==> config.mk <==
export PLATFORM = ihp-sg13g2
export DESIGN_NAME = hunt_session_ctrl
export DESIGN_NICKNAME = d
export VERILOG_FILES = /design/src/rtl/hunt_pkg.sv /design/src/rtl/hunt_session_ctrl_tick_gen.sv /design/src/rtl/hunt_session_ctrl.sv
export SDC_FILE = /design/constraint.sdc
export NUM_CORES = 1
export LEC_CHECK = 0
export ABC_AREA = 1
export BUFFER_PORTS_ARGS = -buffer_cell sg13g2_buf_4
export CAP_MARGIN = 20
export CORE_MARGIN = 20
export CORE_UTILIZATION = 53
export CTS_BUF_LIST = sg13g2_buf_16
export DETAILED_ROUTE_END_ITERATION = 6
export GPL_ROUTABILITY_DRIVEN = 1
export HOLD_SLACK_MARGIN = 0.02
export PLACE_DENSITY = 0.78
export RECOVER_POWER = 50
export SYNTH_ARGS = -nofsm -noshare
export SYNTH_HDL_FRONTEND = slang
export SYNTH_HIERARCHICAL = 1
export SYNTH_SLANG_ARGS = --single-unit
==> constraint.sdc <==
create_clock -name clk -period 2.8 [get_ports clk]
set_input_delay 0.28 -clock clk [delete_from_list [all_inputs] [get_ports clk]]
set_output_delay 0.28 -clock clk [all_outputs]
set_load 0.02 [all_outputs]
==> src/rtl/hunt_pkg.sv <==
// rtl/hunt_pkg.sv - shared types and constants for the hunt-the-bit session sequencer
// Contents:
//   CLOCK_FREQ_HZ   system clock frequency, default tick period source
//   DEFAULT_LIVES   default number of rounds per session
//   session_state_t sequencer state encoding (3 bits, shown on debug LEDs)
package hunt_pkg;

    localparam int CLOCK_FREQ_HZ = 100_000_000;
    localparam int DEFAULT_LIVES = 3;

    typedef enum logic [2:0] {
        IDLE         = 3'd0,
        COUNTDOWN    = 3'd1,
        PLAY         = 3'd2,
        ROUND_END    = 3'd3,
        SESSION_OVER = 3'd4
    } session_state_t;

endpackage

==> src/rtl/hunt_session_ctrl_tick_gen.sv <==
// rtl/hunt_session_ctrl_tick_gen.sv - restartable prescaler producing a one-cycle tick
// Ports:
//   clk      system clock
//   rst      synchronous active-high reset
//   restart  clears the prescaler; the next tick is then TickCycles cycles away
//   tick     single-cycle pulse every TickCycles cycles
module tick_gen
    import hunt_pkg::*;
#(
    parameter int TickCycles = CLOCK_FREQ_HZ
) (
    input  logic clk,
    input  logic rst,
    input  logic restart,
    output logic tick
);

    localparam int CntW = (TickCycles > 1) ? $clog2(TickCycles) : 1;
    localparam logic [CntW-1:0] LastCnt = CntW'(TickCycles - 1);

    logic [CntW-1:0] cnt;

    always_ff @(posedge clk) begin
        if (rst || restart) begin
            cnt <= '0;
        end else if (cnt == LastCnt) begin
            cnt <= '0;
        end else begin
            cnt <= cnt + CntW'(1);
        end
    end

    // Decoded from the counter so the tick never combinationally depends on restart.
    assign tick = (cnt == LastCnt);

endmodule

==> src/rtl/hunt_session_ctrl.sv <==
// rtl/hunt_session_ctrl.sv - session sequencer: round reset, countdown, lives, score and display select
// Optional build macro: HUNT_SESSION_ATTRACT_EN (IDLE display alternates last total / best each tick)
// Ports:
//   clk, rst        system clock, synchronous active-high reset
//   start_btn       debounced start switch (level, rising edge used in IDLE only)
//   game_lost       core lose-state level (rising edge used in PLAY only)
//   game_points     core's current point count
//   game_rst        registered reset to the game core (low only in PLAY)
//   countdown       remaining countdown ticks, 0 outside COUNTDOWN
//   lives           lives remaining in the session
//   best_points     best completed-session total
//   display_points  value routed to the 7-segment driver
//   show_best       high when display_points is best_points
//   session_state   current state encoding
module hunt_session_ctrl
    import hunt_pkg::*;
#(
    parameter int TickCycles     = CLOCK_FREQ_HZ,
    parameter int NumLives       = DEFAULT_LIVES,
    parameter int CountdownTicks = 3,
    parameter int HoldTicks      = 5,
    parameter int PointsWidth    = 32
) (
    input  logic                   clk,
    input  logic                   rst,
    input  logic                   start_btn,
    input  logic                   game_lost,
    input  logic [PointsWidth-1:0] game_points,
    output logic                   game_rst,
    output logic [3:0]             countdown,
    output logic [2:0]             lives,
    output logic [PointsWidth-1:0] best_points,
    output logic [PointsWidth-1:0] display_points,
    output logic                   show_best,
    output logic [2:0]             session_state
);

    localparam logic [2:0] LivesInit = 3'(NumLives);
    localparam logic [3:0] CdInit    = 4'(CountdownTicks);
    localparam logic [3:0] HoldLast  = 4'(HoldTicks - 1);

    session_state_t         state;
    session_state_t         next_state;
    logic                   start_q;
    logic                   lost_q;
    logic                   start_edge;
    logic                   lost_edge;
    logic                   tick;
    logic                   restart;
    logic [3:0]             hold_cnt;
    logic [PointsWidth-1:0] total;
    logic [PointsWidth-1:0] live_total;

    function automatic logic [PointsWidth-1:0] sat_add(input logic [PointsWidth-1:0] a,
                                                       input logic [PointsWidth-1:0] b);
        logic [PointsWidth:0] s;
        s = {1'b0, a} + {1'b0, b};
        return s[PointsWidth] ? '1 : s[PointsWidth-1:0];
    endfunction

    assign start_edge    = start_btn & ~start_q;
    assign lost_edge     = game_lost & ~lost_q;
    assign live_total    = sat_add(total, game_points);
    assign session_state = state;

    // Prescaler restarts on the same edge the state changes, so every state
    // sees its first tick a full TickCycles after entry.
    assign restart = (next_state != state);

    tick_gen #(
        .TickCycles(TickCycles)
    ) u_tick_gen (
        .clk    (clk),
        .rst    (rst),
        .restart(restart),
        .tick   (tick)
    );

    always_ff @(posedge clk) begin
        if (rst) begin
            state <= IDLE;
        end else begin
            state <= next_state;
        end
    end

    always_comb begin
        next_state = state;
        case (state)
            IDLE: begin
                if (start_edge) next_state = COUNTDOWN;
            end
            COUNTDOWN: begin
                if (tick && countdown == 4'd1) next_state = PLAY;
            end
            PLAY: begin
                if (lost_edge) next_state = ROUND_END;
            end
            ROUND_END: begin
                next_state = (lives == 3'd0) ? SESSION_OVER : COUNTDOWN;
            end
            SESSION_OVER: begin
                if (tick && hold_cnt == HoldLast) next_state = IDLE;
            end
            default: next_state = IDLE;
        endcase
    end

    always_ff @(posedge clk) begin
        if (rst) begin
            start_q     <= 1'b0;
            lost_q      <= 1'b0;
            game_rst    <= 1'b1;
            countdown   <= 4'd0;
            hold_cnt    <= 4'd0;
            lives       <= LivesInit;
            total       <= '0;
            best_points <= '0;
        end else begin
            start_q  <= start_btn;
            lost_q   <= game_lost;
            // Registered from next_state so the core leaves reset on the PLAY entry edge.
            game_rst <= (next_state != PLAY);

            if (next_state == COUNTDOWN) begin
                if (state != COUNTDOWN) begin
                    countdown <= CdInit;
                end else if (tick) begin
                    countdown <= countdown - 4'd1;
                end
            end else begin
                countdown <= 4'd0;
            end

            if (state != SESSION_OVER) begin
                hold_cnt <= 4'd0;
            end else if (tick) begin
                hold_cnt <= hold_cnt + 4'd1;
            end

            case (state)
                IDLE: begin
                    if (start_edge) begin
                        lives <= LivesInit;
                        total <= '0;
                    end
                end
                PLAY: begin
                    if (lost_edge) begin
                        total <= live_total;
                        lives <= lives - 3'd1;
                    end
                end
                ROUND_END: begin
                    // Only the final round of a session can promote its total.
                    if (lives == 3'd0 && total > best_points) begin
                        best_points <= total;
                    end
                end
                default: ;
            endcase
        end
    end

`ifdef HUNT_SESSION_ATTRACT_EN
    logic attract_best;

    // Re-armed to "best" outside IDLE so every IDLE visit opens on the best score.
    always_ff @(posedge clk) begin
        if (rst) begin
            attract_best <= 1'b1;
        end else if (state != IDLE) begin
            attract_best <= 1'b1;
        end else if (tick) begin
            attract_best <= ~attract_best;
        end
    end
`endif

    always_comb begin
        display_points = total;
        show_best      = 1'b0;
        case (state)
            PLAY: begin
                display_points = live_total;
            end
            IDLE: begin
`ifdef HUNT_SESSION_ATTRACT_EN
                if (attract_best) begin
                    display_points = best_points;
                    show_best      = 1'b1;
                end
`else
                display_points = best_points;
                show_best      = 1'b1;
`endif
            end
            default: ;
        endcase
    end

endmodule

# --- Word level (Yosys, flattened, before mapping) ---
# Index checks and enable logic that the tools add are counted.
classes:
  n_reduce_logical: 14
  order_cmp: 1
  mux: 17
  eq_ne: 14
  bitwise: 5
  addsub: 5
  n_shift: 0
  div: 0
  multipliers: 0
ops:
  columns: ["cell", "n"]
  rows:
  - ["one-hot mux 32 bit (2 select lines)", 2]
  - ["two-way mux 32 bit", 3]
  - ["adder 32 x 32 -> 33 bit", 1]
  - ["greater-than comparator 32 bit", 1]
  - ["adder 27 x 1 -> 27 bit, second input constant", 1]
  - ["== test 27 bit, second input constant", 1]
  - ["two-way mux 3 bit", 7]
  - ["one-hot mux 3 bit (5 select lines)", 1]
  - ["== test 3 x 1 -> 1 bit, second input constant", 2]
  - ["== test 3 x 2 -> 1 bit, second input constant", 2]
  - ["zero test 3 bit", 2]
  - ["one-hot mux 3 bit (2 select lines)", 1]
  - ["OR reduction 2 bit", 3]
  - ["adder 4 x 1 -> 4 bit, second input constant", 1]
  - ["== test 4 x 1 -> 1 bit, second input constant", 1]
  - ["== test 4 x 3 -> 1 bit, second input constant", 1]
  - ["two-way mux 2 bit", 2]
  - ["inequality test 2 bit, second input constant", 2]
  - ["nonzero test 2 bit", 2]
  - ["subtractor 4 x 1 -> 4 bit, second input constant", 1]
  - ["== test 3 bit, second input constant", 1]
  - ["logical AND 1 bit", 3]
  - ["inequality test 3 x 1 -> 1 bit, second input constant", 1]
  - ["inequality test 3 x 2 -> 1 bit, second input constant", 1]
  - ["10 further kinds", 13]
totals:
  wordCells: 67
  mem_bits_rw: 0
  latch_bits: 0
  mem_count: 0
  ff_bits: 108
  mem_bits_ro: 0

# --- Depth between registers and ports, before layout ---
# Gate-level depths: netlist of run 1.
logic_depth:
  depth_word: 7
  ltp_mapped: 37

# --- By module ---
# Netlist of run 1, hierarchy kept.
modules_own_cells:
  columns: ["module", "area_each_um2", "instances", "cells_each"]
  rows:
  - ["hunt_session_ctrl", 11301.3, 1, 931]
  - ["tick_gen", 2326.1, 1, 151]

# --- Worst setup path before layout of run 1 ---
# No wires, ideal clock.
synth_timing:
  kind: "input port to output port"
  start: "in game_points[0]"
  end: "out display_points[21]"
  n_path_buf: 1
  arrival_time_ps: 2492
  required_time_ps: 2520
  slack_ps: 28
  stages: 34
  cell_sequence: "nand2_2 -> o21ai_1 -> nand2_2 -> nand3_1 -> nand3_1 -> nand2_2 -> nand3_1 -> nand2_2 -> nand3_1 -> nand2_2 -> nand3_1 -> nand2_2 -> nand3_1 -> nand2_2 -> nand2_2 -> nand2_2 -> nand3_1 -> nand2_2 -> nand3_1 -> nand2_2 -> nand2_2 -> nand2_2 -> nand2_2 -> nand2_2 -> nand2_2 -> nand2_2 -> nand2_2 -> nand2_2 -> nand2_2 -> nand2_2 -> nand2_2 -> buf_8 -> a21o_1 -> nand3_1"
synth_between:
  elab_chain_cells: 3
synth_lines:
  columns: ["item", "line", "source"]
  rows:
  - ["start, declared", "hunt_session_ctrl.sv:28", "input logic [PointsWidth-1:0] game_points,"]
  - ["adder 32 x 32 -> 33 bit", "hunt_session_ctrl.sv:57", "s = {1'b0, a} + {1'b0, b};"]
  - ["two-way mux 32 bit", "hunt_session_ctrl.sv:58", "return s[PointsWidth] ? '1 : s[PointsWidth-1:0];"]
  - ["one-hot mux 32 bit (2 select lines)", "hunt_session_ctrl.sv:183", "case (state)"]
  - ["end, declared", "hunt_session_ctrl.sv:33", "output logic [PointsWidth-1:0] display_points,"]
# Every way passes these cells.

# --- Worst setup path in the final report of run 1 ---
layout_timing:
  start: "reg total[0]"
  end: "out display_points[3]"
layout_between:
  elab_chain_cells: 3
layout_lines:
  columns: ["item", "line", "source"]
  rows:
  - ["start, declared", "hunt_session_ctrl.sv:51", "logic [PointsWidth-1:0] total;"]
  - ["start signal, assigned", "hunt_session_ctrl.sv:150", "total <= live_total;"]
  - ["adder 32 x 32 -> 33 bit", "hunt_session_ctrl.sv:57", null]
  - ["two-way mux 32 bit", "hunt_session_ctrl.sv:58", null]
  - ["one-hot mux 32 bit (2 select lines)", "hunt_session_ctrl.sv:183", null]
# Every way passes these cells.

==> impl_metrics.ini, run 1 <==
[sta]
rsz0062_at_grt = yes
timing.final.crit_share_pct = 123
hold_violations = 0
drv_fanout = 1
fmax_ghz = 0.290
maxSlewViolCount = 0
worst_slack_ps = -647
setup_violations = 64
relSlewSlack_pct = 82.1
period_needed_ps = 3450
tightest_slew_ps = 448
fin_skew_ps = 10.3

[die]
num_io_pins = 112
die_w_um = 200
dieArea_mm2 = 0.0401
rows = 41
core_area_mm2 = 0.0248
taps = 0
die_h_um = 200
start_util_pct = 55.0

[clock_tree]
cts_buffers = 17
clk_path_buf_depth = 2
cts.htree.levels = 4
cts_tree = done
clk_pin_slew_worst_paths_ps = 30
clock_latency_ps = 220
cts_sinks = 108
cts_root_buf = buf_16

[route]
ant_nets = 0
dr_wl_metal4_um = 2600
routedWlPerCell_um = 21.4
vias_per_cell = 5.50
num_vias = 8457
wl_metal2_um = 16700
first_iter_violations = 589
routed_wl_um = 32900
dr_wl_metal3_um = 13500
drc = 0
first_pass_iters = 4
routed.top_layer = Metal5

[worst_setup_path]
crit_top_cell = nand2_2
crit_path_max_incr_delay_ps = 190
crit_fanout = 8
worst-path-buf-inv = 4
crit_path_end_kind = output port
path_class = register to output port
critPathTopFamily = simple AND/OR/NAND/NOR gates
worstPathArrival_ps = 3170
crit_path_start_kind = register
worstPathRequired_ps = 2520
slowest_stage = dfrbpq_1

[global_routing]
grt-ovfl-total = 0
antenna_found_initial = 0
grt_max_degree = 17
grt_pass1_vias = 8271
grt_pass1_wl_um = 52500
track_usage_pct = 11.1

[logic_synthesis]
synth_seq_cells = 108
synth.distinct_cells = 32
netlist_instances = 1082
yosys_warnings = 4
syn_area_mm2 = 0.0136
yosysSeqAreaShare_pct = 38.8
synth_ff_type = dfrbpq_1
synth_area_leader_cell = dfrbpq_1
synth_top_area_share_pct = 38.8
synthTopCellsByArea = dfrbpq_1, nand2_1, inv_1, nor2_1, o21ai_1
syn_avg_cell_area_um2 = 12.6

[cells_and_area]
nets = 1572
multi_input_area_mm2 = 0.00705
fin_area_mm2 = 0.0182
final_common_cell = buf_1
seq_area_mm2 = 0.00529
fillers = 1209
n_antenna_cell = 0
final_cells = 1538
drive_gt1_share_pct = 12.2
area_delta_synth_final_pct = 33.3
mostFrequentLayoutCells = buf_1, nand2_1, inv_1

[placement]
dpl-instance-area_mm2 = 0.0165
port_buffers = 111
dpl.hpwl_um = 23000
dp_cells = 1370
gp_congestion = 0.514

[pwr]
p_leak_nw = 522
peakVddDrop_v = 0.00671
p_total_w = 0.00410
power_density_mw_per_mm2 = 225

[job]
max_cap_viol_count = 0

[run_status]
status = finished, violations left
violations = fanout limit, setup timing

[min_path]
hold_path.class = input port to register
==> report_power, final <==
group          internal (W)  switching [W]
Sequential          0.00214      0.0000341
Combinational      0.000242       0.000340
Clock              0.000881       0.000462
Total               0.00326       0.000835
==> area by class of cell <==
cell class / instances / share of cell area (%)
Tie cell: 108 / 4.31
Clock inverter: 4 / 0.120
Timing Repair Buffer: 385 / 18.8
Sequential cell: 108 / 29.1
Clock buffer: 17 / 4.24
Multi-Input combinational cell: 763 / 38.8
Inverter: 153 / 4.59
==> sequential cells by signal (all words and copies together) (netlist names) <==
signal and flops:
best_points 32, total 32, u_tick_gen/cnt 27, countdown 4
hold_cnt 4, lives 3, session_state 3, game_rst 1
lost_q 1, start_q 1
==> metrics by stage <==
| step | hold slack (ps) | setup TNS, ps | util, % | setup slack, ps |
|---|---|---|---|---|
| global placement | 269 | -10050 | 66.7 | -292 |
| global route | 205 | -43250 | 73.3 | -893 |
| CTS | 192 | -13180 | 74.3 | -416 |
| detailed placement | 275 | -14820 | 66.7 | -358 |
| floorplan | 258 | 0 | - | 28.1 |
| finish | 221 | -26470 | 73.3 | -647 |
==> synthesized netlist by cell type (3+ instances only) <==
cell type / instances
nand2_2: 30
and2_1: 5
nor2b_1: 16
o21ai_1: 81
nand2b_1: 44
nand2_1: 184
buf_8: 4
nand4_1: 8
buf_1: 48
nor4_1: 10
xor2_1: 16
a21oi_1: 77
xnor2_1: 9
nand3_1: 55
nor3_2: 4
nand3b_1: 3
nor3_1: 29
a21o_1: 33
nor2_1: 105
a21oi_2: 30
a221oi_1: 3
buf_2: 4
dfrbpq_1: 108
inv_1: 152
a22oi_1: 15
==> layer usage <==
metal	vias up	GRT usage, %
Metal1	4357	-
Metal4	10	1.08
Metal3	408	16.4
Metal5	-	0
Metal2	3682	28.5
==> path summary, 6_finish.rpt <==
kind	cells past startpoint	start	to	slack, ps
max	37	total[0]	display_points[3]	-650
min	3	game_lost	lost_q	220
max reg2reg	46	total[0]	total[31]	-460
min reg2reg	1	u_tick_gen/cnt[0]	u_tick_gen/cnt[0]	270
==> worst reg2reg max path, delay by kind of cell, from the launching register on <==
family / cells / stage delay, ps
AND/OR/NAND/NOR: 34 / 2000
buffers and inverters: 10 / 720
AO/OA/AOI/OAI: 2 / 220
flip-flops: 1 / 190
==> cells by family (layout without fill, tap and decap cells) <==
logic type,count (synthesis),in the layout,share of synthesized area [%]
compound gates,239,239,18.3
xor+xnor,25,25,2.66
buf+inv,209,559,9.64
flops,108,108,38.8
other cells,2,108,0.107
simple gates,499,499,30.5
==> timing repair <==
| item | CTS | global route |
|---|---|---|
| endpoints found under the setup margin | 52 | 67 |
| setup buffers | 147 | 44 |
| pin swaps | 8 | 10 |
| endpoints found under the hold margin | 0 | 0 |
| hold buffers | 0 | 0 |
| resized for setup | 15 | 17 |
(Power assumes the default switching activity.)
==> run 2, diff against run 1 <==
SETUP_SLACK_MARGIN = 0.5   (was unset)
==> run 2 against run 1 <==
  * Setup slack lost 260 ps
  * Highest routed layer unchanged
  * First-iteration DRC count grew 22%
  * Routed wire length grew 5.9%
  * Global-route usage shrank 0.31 points
  * Total power grew 1.3%
  * Worst hold slack gained 18 ps
  * Combinational power grew 9.5%
  * Design area grew 2.8%
  * Sequential power is essentially flat
  * The flow still finishes with violations (fanout limit, setup timing)
  * Sequential share of layout area shrank 0.79 points
  * Cell count grew 1.9%
==> impl_metrics.ini, run 2 (synthesized netlist as in run 1, its figures left out) <==
[sta]
relSlewSlack_pct = 81.4
worst_slack_ps = -908
rsz0062_at_grt = yes
fin_skew_ps = 4.84
timing.final.crit_share_pct = 132
period_needed_ps = 3710
maxSlewViolCount = 0
drv_fanout = 1
fmax_ghz = 0.270
hold_violations = 0
tightest_slew_ps = 467
setup_violations = 63
tns_ps = -38440

[die]
start_util_pct = 55.0
num_io_pins = 112
taps = 0
die_w_um = 200
rows = 41
die_h_um = 200
dieArea_mm2 = 0.0401
core_area_mm2 = 0.0248

[route]
first_iter_violations = 721
wl_metal2_um = 17400
dr_wl_metal4_um = 3570
ant_nets = 0
drc = 0
routedWlPerCell_um = 22.2
first_pass_iters = 4
num_vias = 8792
vias_per_cell = 5.61
routed_wl_um = 34800
dr_wl_metal3_um = 13800

[min_path]
hold_path.class = input port to register
holdPathStages = 3
min_from = start_btn
hold_end = start_q

[clock_tree]
cts_hold_buf = 0
clk_path_buf_depth = 2
cts.htree.levels = 4
cts_root_buf = buf_16
cts_buffers = 17
cts_sinks = 108
clk_pin_slew_worst_paths_ps = 30
clock_latency_ps = 220
cts_tree = done

[run_status]
status = finished, violations left
violations = fanout limit, setup timing

[worst_setup_path]
worstPathRequired_ps = 2520
r2r_start = total[1]
crit_path_max_incr_delay_ps = 200
slowest_stage = dfrbpq_2
crit_fanout = 3
crit_top_cell = buf_1
ff2ff_setup_slack_ps = -640
path_class = register to output port
r2r-end = total[16]
crit_path_end_kind = output port
worstPathArrival_ps = 3430
r2r_cells = 37
crit_path_start_kind = register

[pwr]
power_density_mw_per_mm2 = 222
peakVddDrop_v = 0.00677
p_leak_nw = 516

[global_routing]
grt-ovfl-total = 0
antenna_found_initial = 0
track_usage_pct = 10.8
grt_max_degree = 17
grt_pass1_wl_um = 50700
grt_pass1_vias = 8019

[cells_and_area]
drive_gt1_share_pct = 16.4
fillers = 1101
final_cells = 1567
area_delta_synth_final_pct = 37.1
mostFrequentLayoutCells = buf_1, nand2_1, inv_1
reg_top3 = best_points (32), total (32), u_tick_gen/cnt (27)
multi_input_area_mm2 = 0.00710
final_common_cell = buf_1
nets = 1601
seq_area_mm2 = 0.00529
n_antenna_cell = 0

[placement]
gp_congestion = 0.515
port_buffers = 111
dp_cells = 1367
dpl.hpwl_um = 22600

[job]
max_cap_viol_count = 0
run 2: cell type report:
type	instances	share of cell area, %
inverters	153	4.47
flip-flops and latches	108	28.3
clock buffers	17	4.13
repair buffers	414	20.8
clock inverters	4	0.117
tie cells	108	4.19
multi-input cells	763	38.0
run 2: stage by stage:
stage	worst slack, ps	hold slack [ps]	util (%)	total power, W	area, µm²
global route	-1130	221	75.4	0.00429	18700
finish	-908	239	75.4	0.00415	18700
global placement	-287	270	66.7	0.00267	16500
detailed placement	-335	275	66.7	0.00268	16500
CTS	-378	186	74.2	0.00408	18400
floorplan	35.9	258	-	0.00251	14400
run 2: layer usage:
| layer | track usage, % | part of all wire [%] |
|---|---|---|
| Metal3 | 15.7 | 40 |
| Metal4 | 1.21 | 10 |
| Metal2 | 27.8 | 50 |
| Metal5 | 0 | 0.15 |
run 2: how the worst max path moves through the flow:
| stage | start | end | slack, ps |
|---|---|---|---|
| detailed placement | game_points[0] | display_points[23] | -330 |
| finish | total[1] | display_points[16] | -910 |
| global route | total[1] | display_points[16] | -1130 |
| global placement | game_points[0] | display_points[23] | -290 |
| floorplan | game_points[0] | display_points[21] | 40 |
| CTS | total[0] | display_points[6] | -380 |
run 2: timing repair:
action / in CTS / in global routing
gates resized for setup: 10 / 100
setup buffers: 137 / 42
setup endpoints to repair: 106 / 111
cloned: 0 / 0
pin swaps: 9 / 31
run 2: where the power goes:
part | total (W) | switching [W] | internal [W]
logic | 0.000637 | 0.000361 | 0.000276
registers | 0.00217 | 0.0000350 | 0.00214
clock network | 0.00134 | 0.000459 | 0.000881
total | 0.00415 | 0.000854 | 0.00329
run 2: worst max-delay path: cells and delay by family, from the launching register on:
family	cells	cell delay, ps
AOI/OAI and AO/OA	2	310
DFF	1	200
buffers and inverters	15	1100
and+or+nand+nor	18	1580
==> run 3, diff against run 2 <==
RECOVER_POWER = 100   (was 50)
==> run 3 against run 2 <==
  * The run still ends with fanout limit, setup timing unresolved
  * Critical path depth stayed put
  * Critical endpoint unchanged
  * Clock skew about the same
  * Count of clock-buffer cells in the layout stayed put
  * Total power is essentially flat
  * Register-to-register slack improved by 20 ps
  * Highest routed layer unchanged
  * Utilization down 0.18 points
  * Sequential power is essentially flat
  * First-iteration DRC count down 0.14%
  * Clock power is essentially flat
  * Routed wire length increased by 0.14%
==> impl_metrics.ini, run 3 (synthesized netlist as in run 1, its figures left out) <==
[run_status]
status = finished, violations left
violations = fanout limit, setup timing

[min_path]
hold_path.class = input port to register
min_from = start_btn

[global_routing]
grt_max_degree = 17
grt_pass1_vias = 8019
track_usage_pct = 10.8
grt-ovfl-total = 0
antenna_found_initial = 0
grt_pass1_wl_um = 50700

[route]
drc = 0
num_vias = 8807
routedWlPerCell_um = 22.3
wl_metal2_um = 17600
dr_wl_metal3_um = 13900
ant_nets = 0
routed_wl_um = 34900
first_iter_violations = 720
dr_wl_metal4_um = 3360
first_pass_iters = 7
vias_per_cell = 5.62

[die]
die_w_um = 200
core_area_mm2 = 0.0248
num_io_pins = 112
rows = 41
dieArea_mm2 = 0.0401
taps = 0
die_h_um = 200
start_util_pct = 55.0

[worst_setup_path]
r2r_start = total[1]
startpoint = total[1]
crit_top_cell = buf_1
worstPathRequired_ps = 2520
crit_fanout = 3
crit_path_start_kind = register
slowest_stage = dfrbpq_2
crit_path_end_kind = output port
crit_path_max_incr_delay_ps = 200
worstPathArrival_ps = 3410
path_class = register to output port

[sta]
drv_fanout = 1
whs_ps = 238
maxSlewViolCount = 0
tns_ps = -37860
fin_skew_ps = 5.15
rsz0062_at_grt = yes
tightest_slew_ps = 462
worst_slack_ps = -885
period_needed_ps = 3690
relSlewSlack_pct = 81.6
hold_violations = 0
fmax_ghz = 0.271
setup_violations = 63
timing.final.crit_share_pct = 132

[clock_tree]
cts_sinks = 108
cts_root_buf = buf_16
cts_tree = done
clock_latency_ps = 220
clk_path_buf_depth = 2
clk_pin_slew_worst_paths_ps = 30
cts.htree.levels = 4
cts_buffers = 17

[cells_and_area]
final_cells = 1567
reg_top3 = best_points (32), total (32), u_tick_gen/cnt (27)
n_antenna_cell = 0
nets = 1601
area_delta_synth_final_pct = 36.8
final_common_cell = buf_1
mostFrequentLayoutCells = buf_1, nand2_1, inv_1
drive_gt1_share_pct = 15.5

[placement]
place_ws_ps = -335
dp_cells = 1367
gp_congestion = 0.515
dpl.hpwl_um = 22600
port_buffers = 111

[pwr]
p_leak_nw = 518
power_density_mw_per_mm2 = 223
peakVddDrop_v = 0.00423
p_total_w = 0.00415

[job]
max_cap_viol_count = 0
## run 3: worst max-delay path, delay by kind of cell (launching register included)
kind                   cells  cell delay (ps)
buffers and inverters     15             1110
AND/OR/NAND/NOR           18             1550
AO/OA/AOI/OAI              2              310
flip-flops                 1              200
## run 3: cell type report
cell class	count	area [µm²]
clock buffers	17	771
clock inverters	4	21.8
fillers	1107	6130
inverters	153	835
multi-input cells	763	7080
flip-flops and latches	108	5290
tie cells	108	784
repair buffers	414	3850
## run 3: metrics by stage
| stage | area, µm² | utilization, % |
|---|---|---|
| floorplan | 14400 | - |
| global placement | 16500 | 66.7 |
| detailed placement | 16500 | 66.7 |
| CTS | 18400 | 74.2 |
| global route | 18600 | 75.3 |
| finish | 18600 | 75.3 |
## run 3: worst paths after layout
kind | endpoint | slack [ps] | cells after the start
worst min register to register | u_tick_gen/cnt[0] | 270 | 1
worst max-delay path | display_points[16] | -890 | 35
worst max register to register | total[16] | -620 | 37
worst min-delay path | start_q | 240 | 3
## run 3: power breakdown
part | total, W | switching (W) | internal [W]
logic | 0.000633 | 0.000359 | 0.000274
clock network | 0.00134 | 0.000462 | 0.000881
registers | 0.00217 | 0.0000351 | 0.00214
## run 3: per-layer routing
metal | GRT usage, % | vias to the layer above | part of all wire (%)
Metal1 | - | 4419 | -
Metal2 | 27.8 | 3876 | 50
Metal3 | 15.7 | 504 | 40
Metal4 | 1.21 | 8 | 9.6
Metal5 | 0 | - | 0.092
## run 3: what timing repair did
action / CTS / global route
setup endpoints to repair: 106 / 111
gates resized for setup: 10 / 100
setup buffers: 137 / 42
hold buffers: 0 / 0
pin swaps: 9 / 31
